<file path="src/rtl/ir_frame_controller.sv">
// rtl/ir_frame_controller.sv - NEC-style IR frame decoder with held-frame handshake
module ir_frame_controller #(
    parameter int CLK_PER_US = 50,
    parameter int TIMEOUT_US = 12000
) (
    input  logic       clk,
    input  logic       reset,
    input  logic       ir_n,
    input  logic       ack,
    output logic       frame_valid,
    output logic [7:0] address,
    output logic [7:0] command,
    output logic       repeat_pulse,
    output logic       error_pulse,
    output logic       overrun_pulse
);

    localparam int PW = (CLK_PER_US > 1) ? $clog2(CLK_PER_US) : 1;
    localparam int WW = ($clog2(TIMEOUT_US + 1) > 14) ? $clog2(TIMEOUT_US + 1) : 14;

    typedef enum logic [2:0] {
        IDLE,
        LDR_MARK,
        LDR_SPACE,
        BIT_MARK,
        BIT_SPACE,
        CHECK
    } state_t;

    state_t        state;
    logic          sync1;
    logic          sync2;
    logic          level_q;
    logic [PW-1:0] pre;
    logic [WW-1:0] width;
    logic [5:0]    bit_cnt;
    logic [31:0]   shift_reg;

    function automatic logic in_range(input logic [WW-1:0] w, input int lo, input int hi);
        return (int'(w) >= lo) && (int'(w) <= hi);
    endfunction

    logic fall;
    logic rise;
    logic tick;
    logic timeout;
    logic ldr_mark_ok;
    logic ldr_space_ok;
    logic rep_space_ok;
    logic short_ok;
    logic long_ok;
    logic frame_ok;

    assign fall         = level_q & ~sync2;
    assign rise         = ~level_q & sync2;
    assign tick         = (pre == PW'(CLK_PER_US - 1));
    assign timeout      = (width == WW'(TIMEOUT_US));
    assign ldr_mark_ok  = in_range(width, 8000, 10000);
    assign ldr_space_ok = in_range(width, 4000, 5000);
    assign rep_space_ok = in_range(width, 2000, 2500);
    assign short_ok     = in_range(width, 400, 720);
    assign long_ok      = in_range(width, 1400, 1900);
    assign frame_ok     = (shift_reg[15:8] == ~shift_reg[7:0]) &&
                          (shift_reg[31:24] == ~shift_reg[23:16]);

    // Idle line is high, so the synchronizer resets to 1 to avoid a phantom edge.
    always_ff @(posedge clk or negedge reset) begin
        if (!reset) begin
            sync1   <= 1'b1;
            sync2   <= 1'b1;
            level_q <= 1'b1;
        end else begin
            sync1   <= ir_n;
            sync2   <= sync1;
            level_q <= sync2;
        end
    end

    always_ff @(posedge clk or negedge reset) begin
        if (!reset) begin
            pre   <= '0;
            width <= '0;
        end else begin
            pre <= tick ? '0 : pre + 1'b1;
            if (fall || rise) begin
                width <= '0;
            end else if (tick && !timeout) begin
                width <= width + 1'b1;
            end
        end
    end

    always_ff @(posedge clk or negedge reset) begin
        if (!reset) begin
            state         <= IDLE;
            bit_cnt       <= '0;
            shift_reg     <= '0;
            frame_valid   <= 1'b0;
            address       <= '0;
            command       <= '0;
            repeat_pulse  <= 1'b0;
            error_pulse   <= 1'b0;
            overrun_pulse <= 1'b0;
        end else begin
            repeat_pulse  <= 1'b0;
            error_pulse   <= 1'b0;
            overrun_pulse <= 1'b0;
            // A load in CHECK assigns later and therefore wins over ack.
            if (ack) begin
                frame_valid <= 1'b0;
            end
            case (state)
                IDLE: begin
                    if (fall) begin
                        state <= LDR_MARK;
                    end
                end
                LDR_MARK: begin
                    if (rise && ldr_mark_ok) begin
                        state <= LDR_SPACE;
                    end else if (rise || timeout) begin
                        state       <= IDLE;
                        error_pulse <= 1'b1;
                    end
                end
                LDR_SPACE: begin
                    if (fall && ldr_space_ok) begin
                        state   <= BIT_MARK;
                        bit_cnt <= '0;
                    end else if (fall && rep_space_ok) begin
                        state        <= IDLE;
                        repeat_pulse <= 1'b1;
                    end else if (fall || timeout) begin
                        state       <= IDLE;
                        error_pulse <= 1'b1;
                    end
                end
                BIT_MARK: begin
                    if (rise && short_ok) begin
                        state <= BIT_SPACE;
                    end else if (rise || timeout) begin
                        state       <= IDLE;
                        error_pulse <= 1'b1;
                    end
                end
                BIT_SPACE: begin
                    if (fall && (short_ok || long_ok)) begin
                        shift_reg <= {long_ok, shift_reg[31:1]};
                        bit_cnt   <= bit_cnt + 6'd1;
                        state     <= (bit_cnt == 6'd31) ? CHECK : BIT_MARK;
                    end else if (fall || timeout) begin
                        state       <= IDLE;
                        error_pulse <= 1'b1;
                    end
                end
                CHECK: begin
                    state <= IDLE;
                    if (!frame_ok) begin
                        error_pulse <= 1'b1;
                    end else if (frame_valid) begin
                        overrun_pulse <= 1'b1;
                    end else begin
                        address     <= shift_reg[7:0];
                        command     <= shift_reg[23:16];
                        frame_valid <= 1'b1;
                    end
                end
                default: state <= IDLE;
            endcase
        end
    end

endmodule

</file>
<file path="config.mk">
export PLATFORM = asap7
export DESIGN_NAME = ir_frame_controller
export DESIGN_NICKNAME = d
export VERILOG_FILES = /design/src/rtl/ir_frame_controller.sv
export SDC_FILE = /design/constraint.sdc
export NUM_CORES = 1
export LEC_CHECK = 0
export BUFFER_PORTS_ARGS = -buffer_cell BUFx4_ASAP7_75t_R
export CAP_MARGIN = 20
export CORE_AREA = 2 2 16.8 11.1
export CORNER = BC
export CTS_CLUSTER_DIAMETER = 40
export DETAILED_ROUTE_END_ITERATION = 10
export DIE_AREA = 0 0 18.8 13.1
export GPL_ROUTABILITY_DRIVEN = 0
export GPL_TIMING_DRIVEN = 0
export PLACE_DENSITY = 0.76
export REMOVE_ABC_BUFFERS = 1
export SYNTH_ARGS = -nofsm -noshare
export SYNTH_HDL_FRONTEND = slang
export SYNTH_SLANG_ARGS = --single-unit
</file>
<file path="constraint.sdc">
# times in ps, capacitances in fF
create_clock -name clk -period 400 [get_ports clk]
set_input_delay 40 -clock clk [delete_from_list [all_inputs] [get_ports clk]]
set_output_delay 40 -clock clk [all_outputs]
set_load 1 [all_outputs]
</file>
<file path="asap7_excerpts/config.mk">
# Some lines of asap7/config.mk
# The design's config.mk overrides what is set with ?=.
export DONT_USE_CELLS          = *x1p*_ASAP7* *xp*_ASAP7*
export DONT_USE_CELLS          += SDF* ICG*
export IO_PLACER_H             ?= M4
export IO_PLACER_V             ?= M5
export PLACE_DENSITY ?= 0.60
export MIN_ROUTING_LAYER       ?= M2
export MIN_CLK_ROUTING_LAYER   ?= M4
export MAX_ROUTING_LAYER       ?= M7
</file>
<file path="asap7_excerpts/tech.lef">
# Some lines of asap7/lef/asap7_tech_1x_201209.lef
LAYER M1
  TYPE ROUTING ;
  DIRECTION VERTICAL ;
  PITCH 0.036 ;
  WIDTH 0.018 ;
END M1
LAYER M2
  TYPE ROUTING ;
  DIRECTION HORIZONTAL ;
  WIDTH 0.018 ;
  PITCH 0.045 0.036 ;
END M2
LAYER M3
  TYPE ROUTING ;
  DIRECTION VERTICAL ;
  PITCH 0.036 ;
  WIDTH 0.018 ;
END M3
LAYER M4
  TYPE ROUTING ;
  DIRECTION HORIZONTAL ;
  PITCH 0.048 ;
  WIDTH 0.024 ;
END M4
LAYER M5
  TYPE ROUTING ;
  DIRECTION VERTICAL ;
  PITCH 0.048 ;
  WIDTH 0.024 ;
END M5
LAYER M6
  TYPE ROUTING ;
  DIRECTION HORIZONTAL ;
  PITCH 0.064 ;
  WIDTH 0.032 ;
END M6
LAYER M7
  TYPE ROUTING ;
  DIRECTION VERTICAL ;
  PITCH 0.064 ;
  WIDTH 0.032 ;
  TYPE ROUTING ;
  DIRECTION VERTICAL ;
END M7
# Some lines of asap7/lef/asap7sc7p5t_28_R_1x_220121a.lef
SITE asap7sc7p5t
  CLASS CORE ;
  SIZE 0.054 BY 0.270 ;
END asap7sc7p5t
</file>
<file path="asap7_excerpts/setRC.tcl">
# Some lines of asap7/setRC.tcl
# kohm/um and fF/um, for estimates until the routed wires are extracted.
set_layer_rc -layer M2 -resistance 4.62311E-02 -capacitance 1.84542E-01
set_layer_rc -layer M3 -resistance 3.63251E-02 -capacitance 1.53955E-01
set_layer_rc -layer M4 -resistance 2.03083E-02 -capacitance 1.89434E-01
set_layer_rc -layer M5 -resistance 1.93005E-02 -capacitance 1.71593E-01
set_layer_rc -layer M6 -resistance 1.18619E-02 -capacitance 1.76146E-01
set_layer_rc -layer M7 -resistance 1.25311E-02 -capacitance 1.47030E-01
set_wire_rc -signal -resistance 3.23151E-02 -capacitance 1.73323E-01
set_wire_rc -clock -resistance 5.13971E-02 -capacitance 1.44549E-01
</file>
<file path="asap7_excerpts/cells.lib">
/* An excerpt, not the whole library; the values are those that the flow read. It holds, for a
   selection of cell families, the type with the most total area after synthesis of run 1. Some
   cells of the worst setup path after synthesis of run 1 are included. Delay tables are given for
   some arcs of that path, cut to the rows and columns near its slews and loads. The other tables
   are samples, cut to their first index points. Units and nominal conditions, the same in each
   file, are given once. Other cells, attributes and tables are omitted. */
/* asap7/lib/NLDM/asap7sc7p5t_AO_RVT_FF_nldm_211120.lib.gz */
library (asap7sc7p5t_AO_RVT_FF_nldm_211120) {
  delay_model : table_lookup;
  capacitive_load_unit (1,ff);
  leakage_power_unit : "1pW";
  time_unit : "1ps";
  voltage_unit : "1V";
  input_threshold_pct_fall : 50;
  input_threshold_pct_rise : 50;
  nom_temperature : 0;
  nom_voltage : 0.77;
  output_threshold_pct_fall : 50;
  output_threshold_pct_rise : 50;
  slew_lower_threshold_pct_fall : 10;
  slew_lower_threshold_pct_rise : 10;
  slew_upper_threshold_pct_fall : 90;
  slew_upper_threshold_pct_rise : 90;
  operating_conditions (PVT_0P77V_0C) {
    process : 1;
    temperature : 0;
    voltage : 0.77;
  }
  lu_table_template (delay_template_7x7_x1) {
    variable_1 : input_net_transition;
    variable_2 : total_output_net_capacitance;
  }
  cell (AO21x1_ASAP7_75t_R) {
    area : 0.08748;
    pin (Y) {
      direction : output;
      function : "(A1 * A2) + (B)";
      timing () {
        related_pin : "A2";
        timing_sense : positive_unate;
        timing_type : combinational;
        cell_fall (delay_template_7x7_x1) {
          index_1 ("10, 20");
          index_2 ("0.72, 1.44, 2.88");
          values ( \
            "14.8948, 17.0571, 20.8193", \
            "17.4909, 19.6835, 23.4778" \
          );
        }
      }
    }
    pin (A1) {
      direction : input;
      capacitance : 0.620008;
    }
    pin (A2) {
      direction : input;
      capacitance : 0.634173;
    }
    pin (B) {
      direction : input;
      capacitance : 0.634463;
    }
  }
  cell (AOI21x1_ASAP7_75t_R) {
    area : 0.11664;
    leakage_power () {
      value : 80.7926;
    }
    pin (Y) {
      direction : output;
      function : "(!A1 * !B) + (!A2 * !B)";
    }
    pin (A1) {
      direction : input;
      capacitance : 1.23979;
    }
    pin (A2) {
      direction : input;
      capacitance : 1.08977;
    }
    pin (B) {
      direction : input;
      capacitance : 1.24162;
    }
  }
}
/* asap7/lib/NLDM/asap7sc7p5t_INVBUF_RVT_FF_nldm_220122.lib.gz */
library (asap7sc7p5t_INVBUF_RVT_FF_nldm_211120) {
  lu_table_template (delay_template_7x7_x1) {
    variable_1 : input_net_transition;
    variable_2 : total_output_net_capacitance;
  }
  cell (BUFx2_ASAP7_75t_R) {
    area : 0.0729;
    pin (Y) {
      direction : output;
      function : "A";
      timing () {
        related_pin : "A";
        timing_sense : positive_unate;
        timing_type : combinational;
        cell_rise (delay_template_7x7_x1) {
          index_1 ("20, 40, 80");
          index_2 ("5.76, 11.52");
          values ( \
            "23.4934, 31.2509", \
            "27.2907, 35.1222", \
            "32.3042, 40.0777" \
          );
        }
      }
    }
    pin (A) {
      direction : input;
      capacitance : 0.577042;
    }
  }
}
/* asap7/lib/NLDM/asap7sc7p5t_OA_RVT_FF_nldm_211120.lib.gz */
library (asap7sc7p5t_OA_RVT_FF_nldm_211120) {
  cell (OA21x2_ASAP7_75t_R) {
    area : 0.10206;
    leakage_power () {
      value : 118.393;
    }
    pin (Y) {
      direction : output;
      function : "(A1 * B) + (A2 * B)";
    }
    pin (A1) {
      direction : input;
      capacitance : 0.618357;
    }
    pin (A2) {
      direction : input;
      capacitance : 0.64849;
    }
    pin (B) {
      direction : input;
      capacitance : 0.636321;
    }
  }
}
/* asap7/lib/NLDM/asap7sc7p5t_SIMPLE_RVT_FF_nldm_211120.lib.gz */
library (asap7sc7p5t_SIMPLE_RVT_FF_nldm_250407) {
  lu_table_template (delay_template_7x7) {
    variable_1 : input_net_transition;
    variable_2 : total_output_net_capacitance;
  }
  cell (AND2x2_ASAP7_75t_R) {
    area : 0.08748;
    pin (Y) {
      direction : output;
      function : "(A * B)";
      timing () {
        related_pin : "B";
        timing_sense : positive_unate;
        timing_type : combinational;
        cell_rise (delay_template_7x7) {
          index_1 ("5, 10");
          index_2 ("1.44, 2.88, 5.76");
          values ( \
            "14.5526, 17.064, 21.3821", \
            "16.0074, 18.5079, 22.8394" \
          );
        }
      }
    }
    pin (A) {
      direction : input;
      capacitance : 0.565527;
    }
    pin (B) {
      direction : input;
      capacitance : 0.577011;
    }
  }
  cell (AND2x4_ASAP7_75t_R) {
    area : 0.1458;
    cell_leakage_power : 182.783;
    leakage_power () {
      value : 182.783;
    }
    pin (Y) {
      direction : output;
      function : "(A * B)";
    }
    pin (A) {
      direction : input;
      capacitance : 1.12829;
    }
    pin (B) {
      direction : input;
      capacitance : 1.0873;
    }
  }
  cell (OR5x1_ASAP7_75t_R) {
    area : 0.11664;
    pin (Y) {
      direction : output;
      function : "(A) + (B) + (C) + (D) + (E)";
      timing () {
        related_pin : "D";
        timing_sense : positive_unate;
        timing_type : combinational;
        cell_fall (delay_template_7x7) {
          index_1 ("10, 20, 40");
          index_2 ("2.88, 5.76");
          values ( \
            "40.2692, 48.7728", \
            "41.9195, 50.4247", \
            "44.7668, 53.2798" \
          );
        }
      }
    }
    pin (A) {
      direction : input;
      capacitance : 0.56734;
    }
    pin (B) {
      direction : input;
      capacitance : 0.522478;
    }
    pin (C) {
      direction : input;
      capacitance : 0.520474;
    }
    pin (D) {
      direction : input;
      capacitance : 0.52088;
    }
    pin (E) {
      direction : input;
      capacitance : 0.561649;
    }
  }
  cell (XNOR2x2_ASAP7_75t_R) {
    area : 0.16038;
    cell_leakage_power : 154.365;
    leakage_power () {
      value : 154.365;
    }
    pin (Y) {
      direction : output;
      function : "(A * B) + (!A * !B)";
    }
    pin (A) {
      direction : input;
      capacitance : 1.08224;
    }
    pin (B) {
      direction : input;
      capacitance : 1.01434;
    }
  }
  cell (XOR2x2_ASAP7_75t_R) {
    area : 0.16038;
    pin (Y) {
      direction : output;
      function : "(A * !B) + (!A * B)";
      timing () {
        related_pin : "B";
        timing_sense : non_unate;
        timing_type : combinational;
        cell_rise (delay_template_7x7) {
          index_1 ("5, 10, 20");
          index_2 ("1.44, 2.88, 5.76");
          values ( \
            "23.7563, 26.3745, 30.8549", \
            "25.3921, 28.0178, 32.4869", \
            "28.3523, 30.9757, 35.4471" \
          );
        }
      }
    }
    pin (A) {
      direction : input;
      capacitance : 0.995826;
    }
    pin (B) {
      direction : input;
      capacitance : 1.08174;
    }
  }
}
/* asap7/lib/NLDM/asap7sc7p5t_SEQ_RVT_FF_nldm_220123.lib */
library (asap7sc7p5t_SEQ_RVT_FF_nldm_220123) {
  lu_table_template (delay_template_7x7) {
    variable_1 : input_net_transition;
    variable_2 : total_output_net_capacitance;
  }
  power_lut_template (passive_power_template_7x1) {
    variable_1 : input_transition_time;
  }
  cell (DFFASRHQNx1_ASAP7_75t_R) {
    area : 0.37908;
    leakage_power () {
      value : 190.671;
    }
    pin (QN) {
      direction : output;
      function : "IQN";
      timing () {
        related_pin : "CLK";
        timing_sense : non_unate;
        timing_type : rising_edge;
        cell_rise (delay_template_7x7) {
          index_1 ("5, 10, 20");
          index_2 ("1.44, 2.88, 5.76");
          values ( \
            "40.4758, 46.3054, 55.9834", \
            "42.001, 47.8334, 57.5094", \
            "44.7092, 50.5411, 60.2201" \
          );
        }
      }
    }
    pin (CLK) {
      direction : input;
      capacitance : 0.503152;
      internal_power () {
        when : "(!D * !RESETN * !SETN * !QN)";
        rise_power (passive_power_template_7x1) {
          index_1 ("5, 10");
          values ( \
            "0.3345, 0.32966" \
          );
        }
      }
    }
    pin (D) {
      direction : input;
      capacitance : 0.623429;
    }
    pin (RESETN) {
      direction : input;
      capacitance : 0.802909;
    }
    pin (SETN) {
      direction : input;
      capacitance : 1.16446;
    }
    ff (IQN,IQNN) {
      clear : "!SETN";
      clocked_on : "CLK";
      next_state : "!D";
      preset : "!RESETN";
    }
  }
}
</file>
---- Use of the excerpt's cells after synthesis of run 1 ----
cells by type
  cell type                      number  area of all instances (µm²)
  DFFASRHQNx1                    84      31.843
  AOI21x1                        34      3.966
  OA21x2                         31      3.164
  XNOR2x2                        18      2.887
  AND2x4                         19      2.770
  AND2x2                         25      2.187
  AO21x1                         20      1.750
  XOR2x2                         6       0.962
  BUFx2                          13      0.948
  OR5x1                          6       0.700
  types not in the excerpt (26)  211     19.406
  total                          467     70.582

---- Cell delays on the worst setup path before layout of run 1 ----
No wires, ideal clock.
launch
  kind .................................... reg2reg
  clock arrival at the launching flip-flop .. 0.0 ps
arcs
  cell type    timing arc  transitions   input transition (ps)  output load (fF)  cell delay (ps)
  DFFASRHQNx1  CLK -> QN   rise -> rise  0.0                    2.65              43.8
  BUFx2        A -> Y      rise -> rise  26.0                   8.60              28.5
  NOR2x1       B -> Y      rise -> fall  28.6                   0.62              9.4
  AND4x1       D -> Y      fall -> fall  11.4                   1.71              16.7
  AO21x1       A2 -> Y     fall -> fall  11.0                   0.69              15.1
  BUFx3        A -> Y      fall -> fall  7.1                    5.81              17.2
  OR5x1        D -> Y      fall -> fall  12.8                   3.41              42.3
  OR3x1        C -> Y      fall -> fall  25.1                   1.68              26.3
  XOR2x2       B -> Y      fall -> rise  13.5                   0.58              24.8
  AND2x2       B -> Y      rise -> rise  6.6                    0.62              13.6
end of the path
  data arrival time ....................... 237.7 ps
  required time ........................... 385.4 ps
  slack ................................... 147.6 ps

==> reports/qor.yml, run 1 <==
sta:
  skew_ps: 3.50
  hold_slack_ps: -6.61
  tightest_slew_ps: 328
  fin_crit_sh: 0.819
  setup_slack_ps: 72.4
  setup_tns_ps: 0
  relSlewSlack: -0.0237
  max_freq_mhz: 3050
  fin_crit_ps: 328
  hold_viol: 3
  finalSetupViolCount: 0
  grt_setup_unrepaired: "no"
  maxSlewViolCount: 24
clock_tree:
  clock_latency_ps: 49
  cts.htree.levels: 3
  cts.clk_slew.worst_paths_ps: 20
  cts.sinks: 84
  cts_tree: "done"
  cts_resized: 0
  cts_root_buf: "BUFx4"
  clk_path_buf_depth: 2
  cts_made_buffers: 9
floorplanning:
  die_w_um: 18.8
  coreArea_um2: 131
  fp.dieH_um: 13.1
  die_area_um2: 246
  num_rows: 33
  start_util: 0.537
  ioPinCount: 24
pwr:
  power.leakage_nw: 42.0
  p_int_mw: 0.299
  p_comb_frac: 0.087
  power_switching_mw: 0.146
  p_clk_frac: 0.493
  power_mw: 0.445
  peakVddDrop_v: 0.00231
  pwr-share-seq: 0.420
  p_per_area_nw_per_um2: 5750
  p_sw_frac: 0.328
synthesis:
  synthTopCellsByArea: "DFFASRHQNx1 45%, AOI21x1 5.6%, OA21x2 4.5%, XNOR2x2 4.1%, AND2x4 3.9%"
  ys.flop_type: "DFFASRHQNx1"
  ys_ff_latch: 84
  ys_types: 36
  synth_seq_area_share: 0.451
  syn-cell-area_um2: 70.6
  synth_common_cells: "84 x DFFASRHQNx1, 48 x INVx1, 34 x AOI21x1"
  synthCells: 467
  yosys.area.top_type: "DFFASRHQNx1"
  synth_most_common_cell: "DFFASRHQNx1"
  syn_area_per_cell_um2: 0.151
  synth_warnings: 1
  async_reset_ff_frac: 1.00
  synth_top_area_share: 0.451
drt:
  detail-route-antenna-nets: 0
  top_layer: "M5"
  vias: 4500
  drt_wl_total_mm: 1.16
  route.detailed.drc: 0
  drt-m2-wl_um: 505
  wl_per_cell_um: 1.85
  route.m3.wl_um: 515
  viasPerCell: 7.17
  wl_m4_um: 124
  drtIter0Drc: 130
  firstDrtPassIters: 4
critical_path:
  crit_start: "shift_reg[23]"
  crit_family: "simple AND/OR/NAND/NOR gates"
  arrival_ps: 363
  path_max_fanout: 30
  path_cells: "XNOR2x2 -> OR4x1 -> OR5x1 -> OR4x1 -> NOR3x1 -> OA21x2"
  critPathCaptureType: "flip-flop"
  max_stage_delay_ps: 80
  reg2reg_depth: 6
  crit_path_start_kind: "flip-flop"
  required_ps: 436
  cp_num_cells: 6
  cpMaxStageDelayCell: "NOR3x1"
  crit_path_end: "command[6]"
  path_common_cell: "OR4x1"
  r2r-start: "shift_reg[23]"
  reg2reg_to: "command[6]"
  reg2reg_slack_ps: 72
  crit_type: "flip-flop to flip-flop"
  crit_buf_inv: 0
placed_design:
  io_buffers: 23
  dp_worst_setup_slack_ps: 69.0
  place_area_um2: 75.0
  hpwl_um: 830
  dp.cells: 609
final_layout:
  fin_area_um2: 77.3
  final_nets: 561
  area_growth_pct: 9.56
  instances_no_fill: 628
  drive_above_1_share: 0.285
  multiInputGateArea_um2: 33.1
  fill_cells: 675
  largest_register_ffs: 32
  regArea_um2: 31.8
  diodes: 0
min_path:
  hp-class: "primary input to asynchronous set/reset pin"
status:
  violations: "hold timing, slew limit"
  status: "finished, violations left"
global_route:
  grt_pass1_vias: 3986
  grt_first_pass_wirelength_mm: 1.91
  overflow: 0
  grt_max_degree: 85
  track_usage: 0.0589
job:
  cap_viol_max_count: 0
-- cell usage in the layout, fill, tap and decap left out, drive strengths merged, types with 16 or more instances in the layout --
cell / netlist / layout
BUF: 30 / 38
DFFASRHQN: 84 / 84
OR3: 19 / 19
OA21: 31 / 31
NAND2: 30 / 30
OR4: 16 / 16
XNOR2: 18 / 18
INV: 48 / 52
AND3: 18 / 18
AOI21: 34 / 34
AO21: 20 / 20
AND2: 44 / 44
TIEHI: 1 / 84
-- power groups by stage --
stage / Clock [mW] / Combinational (mW) / Sequential, mW
2_1_floorplan: 0 / 0.0273 / 0.192
3_3_place_gp: 0 / 0.0367 / 0.192
3_5_place_dp: 0 / 0.0376 / 0.193
4_1_cts: 0.221 / 0.0382 / 0.187
5_1_grt: 0.228 / 0.0412 / 0.187
6_report: 0.219 / 0.0387 / 0.187
-- kinds of logic after synthesis --
family / count (synthesis) / synth area share
AOI/OAI and AO/OA: 118 / 0.185
and+or+nand+nor: 162 / 0.230
xor gates and xnor gates: 24 / 0.0545
buffers and inverters: 78 / 0.0787
DFF: 84 / 0.451
other: 1 / 0.000620
-- timing repair --
action | CTS | global route
hold endpoints to repair | 2 | 0
setup buffers | 0 | 0
hold buffers | 2 | 0
-- per-layer routing --
layer	vias to the layer above	global-route usage
M1	1676	-
M2	2547	0.155
M4	19	0.0189
M3	258	0.103
M7	-	0
M6	0	0
M5	0	0.0125
-- metrics by stage --
stage	util	hold slack (ps)
finish	0.589	-6.61
global route	0.589	2.20
CTS	0.587	4.04
detailed placement	0.571	33.5
global placement	0.571	31.8
floorplan	-	14.2
-- cell type report --
class / instances / area share
clock buffers: 12 / 0.0202
clock inverters: 4 / 0.00434
inverters: 48 / 0.0271
multi-input cells: 304 / 0.429
flip-flops and latches: 84 / 0.412
well taps: 66 / 0.0249
tie cells: 84 / 0.0475
repair buffers: 26 / 0.0356
-- worst min-delay path by stage --
stage	endpoint	slack, ps	start
after floorplan	level_q	14	reset
after global placement	sync2	32	sync1
after detailed placement	sync2	34	sync1
after CTS	sync1	4	ir_n
after global routing	sync1	2	ir_n
final	address[1]	-7	reset
Note: power is estimated with default switching activity, not from simulation.
==> inputs of run 2 (changes only) <==
--- a/config.mk
+++ b/config.mk
@@ -5,16 +5,17 @@
 export SDC_FILE = /design/constraint.sdc
 export NUM_CORES = 1
 export LEC_CHECK = 0
+export ABC_AREA = 1
 export BUFFER_PORTS_ARGS = -buffer_cell BUFx4_ASAP7_75t_R
 export CAP_MARGIN = 20
-export CORE_AREA = 2 2 16.8 11.1
+export CORE_AREA = 2 2 17.3 11.4
 export CORNER = BC
 export CTS_CLUSTER_DIAMETER = 40
 export DETAILED_ROUTE_END_ITERATION = 10
-export DIE_AREA = 0 0 18.8 13.1
+export DIE_AREA = 0 0 19.3 13.4
 export GPL_ROUTABILITY_DRIVEN = 0
 export GPL_TIMING_DRIVEN = 0
-export PLACE_DENSITY = 0.76
+export PLACE_DENSITY = 0.78
 export REMOVE_ABC_BUFFERS = 1
 export SYNTH_ARGS = -nofsm -noshare
 export SYNTH_HDL_FRONTEND = slang
==> constraint.sdc (replaced) <==
# times in ps, capacitances in fF
create_clock -name clk -period 264 [get_ports clk]
set_input_delay 26.4 -clock clk [delete_from_list [all_inputs] [get_ports clk]]
set_output_delay 26.4 -clock clk [all_outputs]
set_load 1 [all_outputs]
==> run 2 against run 1 <==
Wire length rose by 23%. Synthesized area is 7.1% higher. Maximum frequency is 27% higher. Clock skew rose by 0.82 ps. Clock power increased by 32%. Flip-flop and latch count unchanged. Worst setup slack got worse by 67 ps. The flow finishes with violations (hold timing). Highest routed layer is now M6.
==> reports/qor.yml, run 2 <==
global_route:
  grt_pass1_vias: 4563  # +14%
  overflow: 0  # unchanged
  grt_max_degree: 85  # unchanged
  use_m2: 0.182  # +0.0265
  grt_first_pass_wirelength_mm: 2.29  # +20%
  m4_usage: 0.0167  # -0.00217
  track_usage: 0.0674  # +0.00848
  top_usage_layer: "M2"
  use_m3: 0.119  # +0.0154
critical_path:
  crit_family: "buffers and inverters"
  cpMaxStageDelayCell: "DFFASRHQNx1"
  critPathCaptureType: "flip-flop"
  crit_type: "flip-flop to flip-flop"
  arrival_ps: 293  # -70 ps
  required_ps: 299  # -137 ps
  crit_path_start_kind: "flip-flop"
  path_max_fanout: 16  # -47%
  max_stage_delay_ps: 48  # -33 ps
  crit_buf_inv: 5  # +5
  path_cells: "BUFx6f -> NOR2x2 -> INVx3 -> NOR2x2 -> NAND2x2 -> INVx2 -> NAND2x1 -> AOI21x1 -> OAI21x1 -> BUFx6f -> NOR2x2 -> BUFx6f -> NAND2x1 -> OA21x2"
synthesis:
  ys_types: 32  # -11%
  synth_most_common_cell: "INVx1"
  async_reset_ff_frac: 1.00  # unchanged
  synth_warnings: 1  # unchanged
  syn_area_per_cell_um2: 0.136  # -10%
  synth_common_cells: "87 x INVx1, 84 x DFFASRHQNx1, 74 x OAI21x1"
  synth_fa_ha_area_frac: 0  # unchanged
  synthTopCellsByArea: "DFFASRHQNx1 42%, OAI21x1 11%, NAND2x1 8.4%, NOR2x1 5.6%, INVx1 5.0%"
  synth_simple_gate_area_frac: 0.244  # +0.0145
  yosys.area.top_type: "DFFASRHQNx1"
  synth_top_area_share: 0.421  # -0.0299
  synthCells: 557  # +19%
  synth-compound-area-share: 0.223  # +0.0379
  ys_ff_latch: 84  # unchanged
  syn-cell-area_um2: 75.6  # +7.1%
  synth_comb_area_leader: "simple AND/OR/NAND/NOR gates"
  synthXorXnorAreaFrac: 0.0297  # -0.0248
  synth_seq_area_share: 0.421  # -0.0299
  ys.flop_type: "DFFASRHQNx1"
final_layout:
  multiInputGateArea_um2: 38.1  # +15%
  drive_above_1_share: 0.242  # -0.0426
  diodes: 0  # unchanged
  final_nets: 697  # +24%
  instances_no_fill: 766  # +22%
  regArea_um2: 31.8  # unchanged
  final_cell_mix: "84 x INVx1, 84 x DFFASRHQNx1, 84 x TIEHIx1"
  fill_cells: 729  # +8.0%
  post-route-util: 0.623  # +0.0338
  largest_register_ffs: 32  # unchanged
  area_growth_pct: 15.1
placed_design:
  dp.cells: 712  # +17%
  hpwl_um: 994  # +20%
  io_buffers: 23  # unchanged
drt:
  wl_per_cell_um: 1.86  # +0.59%
  drtIter0Drc: 163  # +25%
  detail-route-antenna-nets: 0  # unchanged
  route.detailed.drc: 0  # unchanged
  vias: 5218  # +16%
  firstDrtPassIters: 4  # unchanged
  drt_wl_total_mm: 1.43  # +23%
  viasPerCell: 6.81  # -4.9%
pwr:
  power.leakage_nw: 48.0  # +14%
  power_switching_mw: 0.236  # +62%
  p_int_mw: 0.402  # +35%
  pwr-share-seq: 0.441  # +0.021
  p_per_area_nw_per_um2: 7330  # +27%
  peakVddDrop_v: 0.00331  # +44%
  p_sw_frac: 0.369  # +0.0413
  p_clk_frac: 0.454  # -0.039
  p_comb_frac: 0.105  # +0.018
sta:
  relSlewSlack: 0.322  # +0.346
  tightest_slew_ps: 217  # -111 ps
  max_freq_mhz: 3870  # +27%
  maxSlewViolCount: 0  # -100%
  skew_ps: 4.32  # +0.822 ps
  grt_setup_unrepaired: "no"
  finalSetupViolCount: 0  # unchanged
  fin_crit_sh: 0.979  # +0.160
  fin_crit_ps: 258  # -69.3 ps
  hold_viol: 1  # -2
  hold_slack_ps: -1.66  # +4.94 ps
clock_tree:
  cts.clk_slew.worst_paths_ps: 22  # +2 ps
  clock_latency_ps: 50  # about the same
  cts_root_buf: "BUFx4"
  cts.htree.levels: 3  # unchanged
  cts_tree: "done"
  clk_path_buf_depth: 2  # unchanged
  cts.sinks: 84  # unchanged
  cts_made_buffers: 9  # unchanged
floorplanning:
  ioPinCount: 24  # unchanged
  die_area_um2: 259  # +5.0%
  num_rows: 34  # +3.0%
  start_util: 0.541  # +0.00332
  die_w_um: 19.3  # +2.7%
  fp.dieH_um: 13.4  # +2.3%
  coreArea_um2: 140  # +6.4%
job:
  cap_viol_max_count: 0  # unchanged
status:
  status: "finished, violations left"
  violations: "hold timing"
min_path:
  hp-class: "primary input to asynchronous set/reset pin"
## run 2: changes by cell type in the layout (fill, tap and decap cells not counted), sizes merged, moves of 11 or more
cell,previous run,this run
BUF,38,68
OAI21,12,74
OR3,19,1
NOR2,10,55
AND2,44,22
INV,52,99
XNOR2,18,7
NAND2,30,75
AOI21,34,19
## run 2: cells by family (layout without fill, tap and decap cells)
family	Yosys count	in the layout
AO/OA/AOI/OAI	151	151
buffers and inverters	112	167
AND/OR/NAND/NOR	195	198
XOR/XNOR	14	14
other	1	84
flip-flops	84	84
## run 2: worst paths after layout
kind | start | end | slack (ps) | depth (start not counted)
hold reg to reg | sync1 | sync2 | 33 | 1
setup reg to reg | width[9] | shift_reg[1] | 6 | 14
min in group clk | ir_n | sync1 | 2 | 3
hold / removal | reset | frame_valid | -2 | 2
setup / recovery | width[9] | shift_reg[1] | 6 | 14
max in group asynchronous | reset | sync1 | 160 | 2
## run 2: cell type report
type,count,share of cell area
Clock inverter,6,0.00653
Tap cell,68,0.0228
Multi-Input combinational cell,363,0.437
Timing Repair Buffer,58,0.0653
Clock buffer,10,0.0114
Tie cell,84,0.0422
Sequential cell,84,0.366
Inverter,93,0.0484
## run 2: timing repair
action / in CTS / in global routing
hold buffers: 4 / 1
cloned: 3 / 0
pin swaps: 7 / 2
endpoints found under the setup margin: 48 / 35
resized for setup: 3 / 4
setup buffers: 17 / 13
endpoints found under the hold margin: 2 / 5
## run 2: power groups by stage
stage	Sequential [mW]	Combinational, mW	Clock, mW
final	0.282	0.0670	0.289
after global routing	0.282	0.0703	0.306
after CTS	0.282	0.0662	0.294
after detailed placement	0.290	0.0649	0
after global placement	0.290	0.0643	0
after floorplan	0.290	0.0493	0
## run 2: metrics by stage
stage | worst slack, ps | power [mW] | TNS [ps] | hold WS, ps | instance area (um^2)
6_report | 5.63 | 0.638 | 0 | -1.66 | 87.0
5_1_grt | 0.981 | 0.658 | 0 | -0.699 | 87.0
4_1_cts | 4.29 | 0.641 | 0 | 1.37 | 85.7
3_5_place_dp | -76.1 | 0.355 | -2336 | 32.7 | 81.6
3_3_place_gp | -76.1 | 0.355 | -2266 | 32.7 | 81.6
2_1_floorplan | -42.5 | 0.339 | -1297 | 0.608 | 77.3
## run 2: per-layer routing
metal | share of wire | wire [um]
M2 | 0.42 | 598
M3 | 0.45 | 649
M4 | 0.11 | 152
M5 | 0.016 | 23
M6 | 0.0021 | 3
M7 | 0 | 0
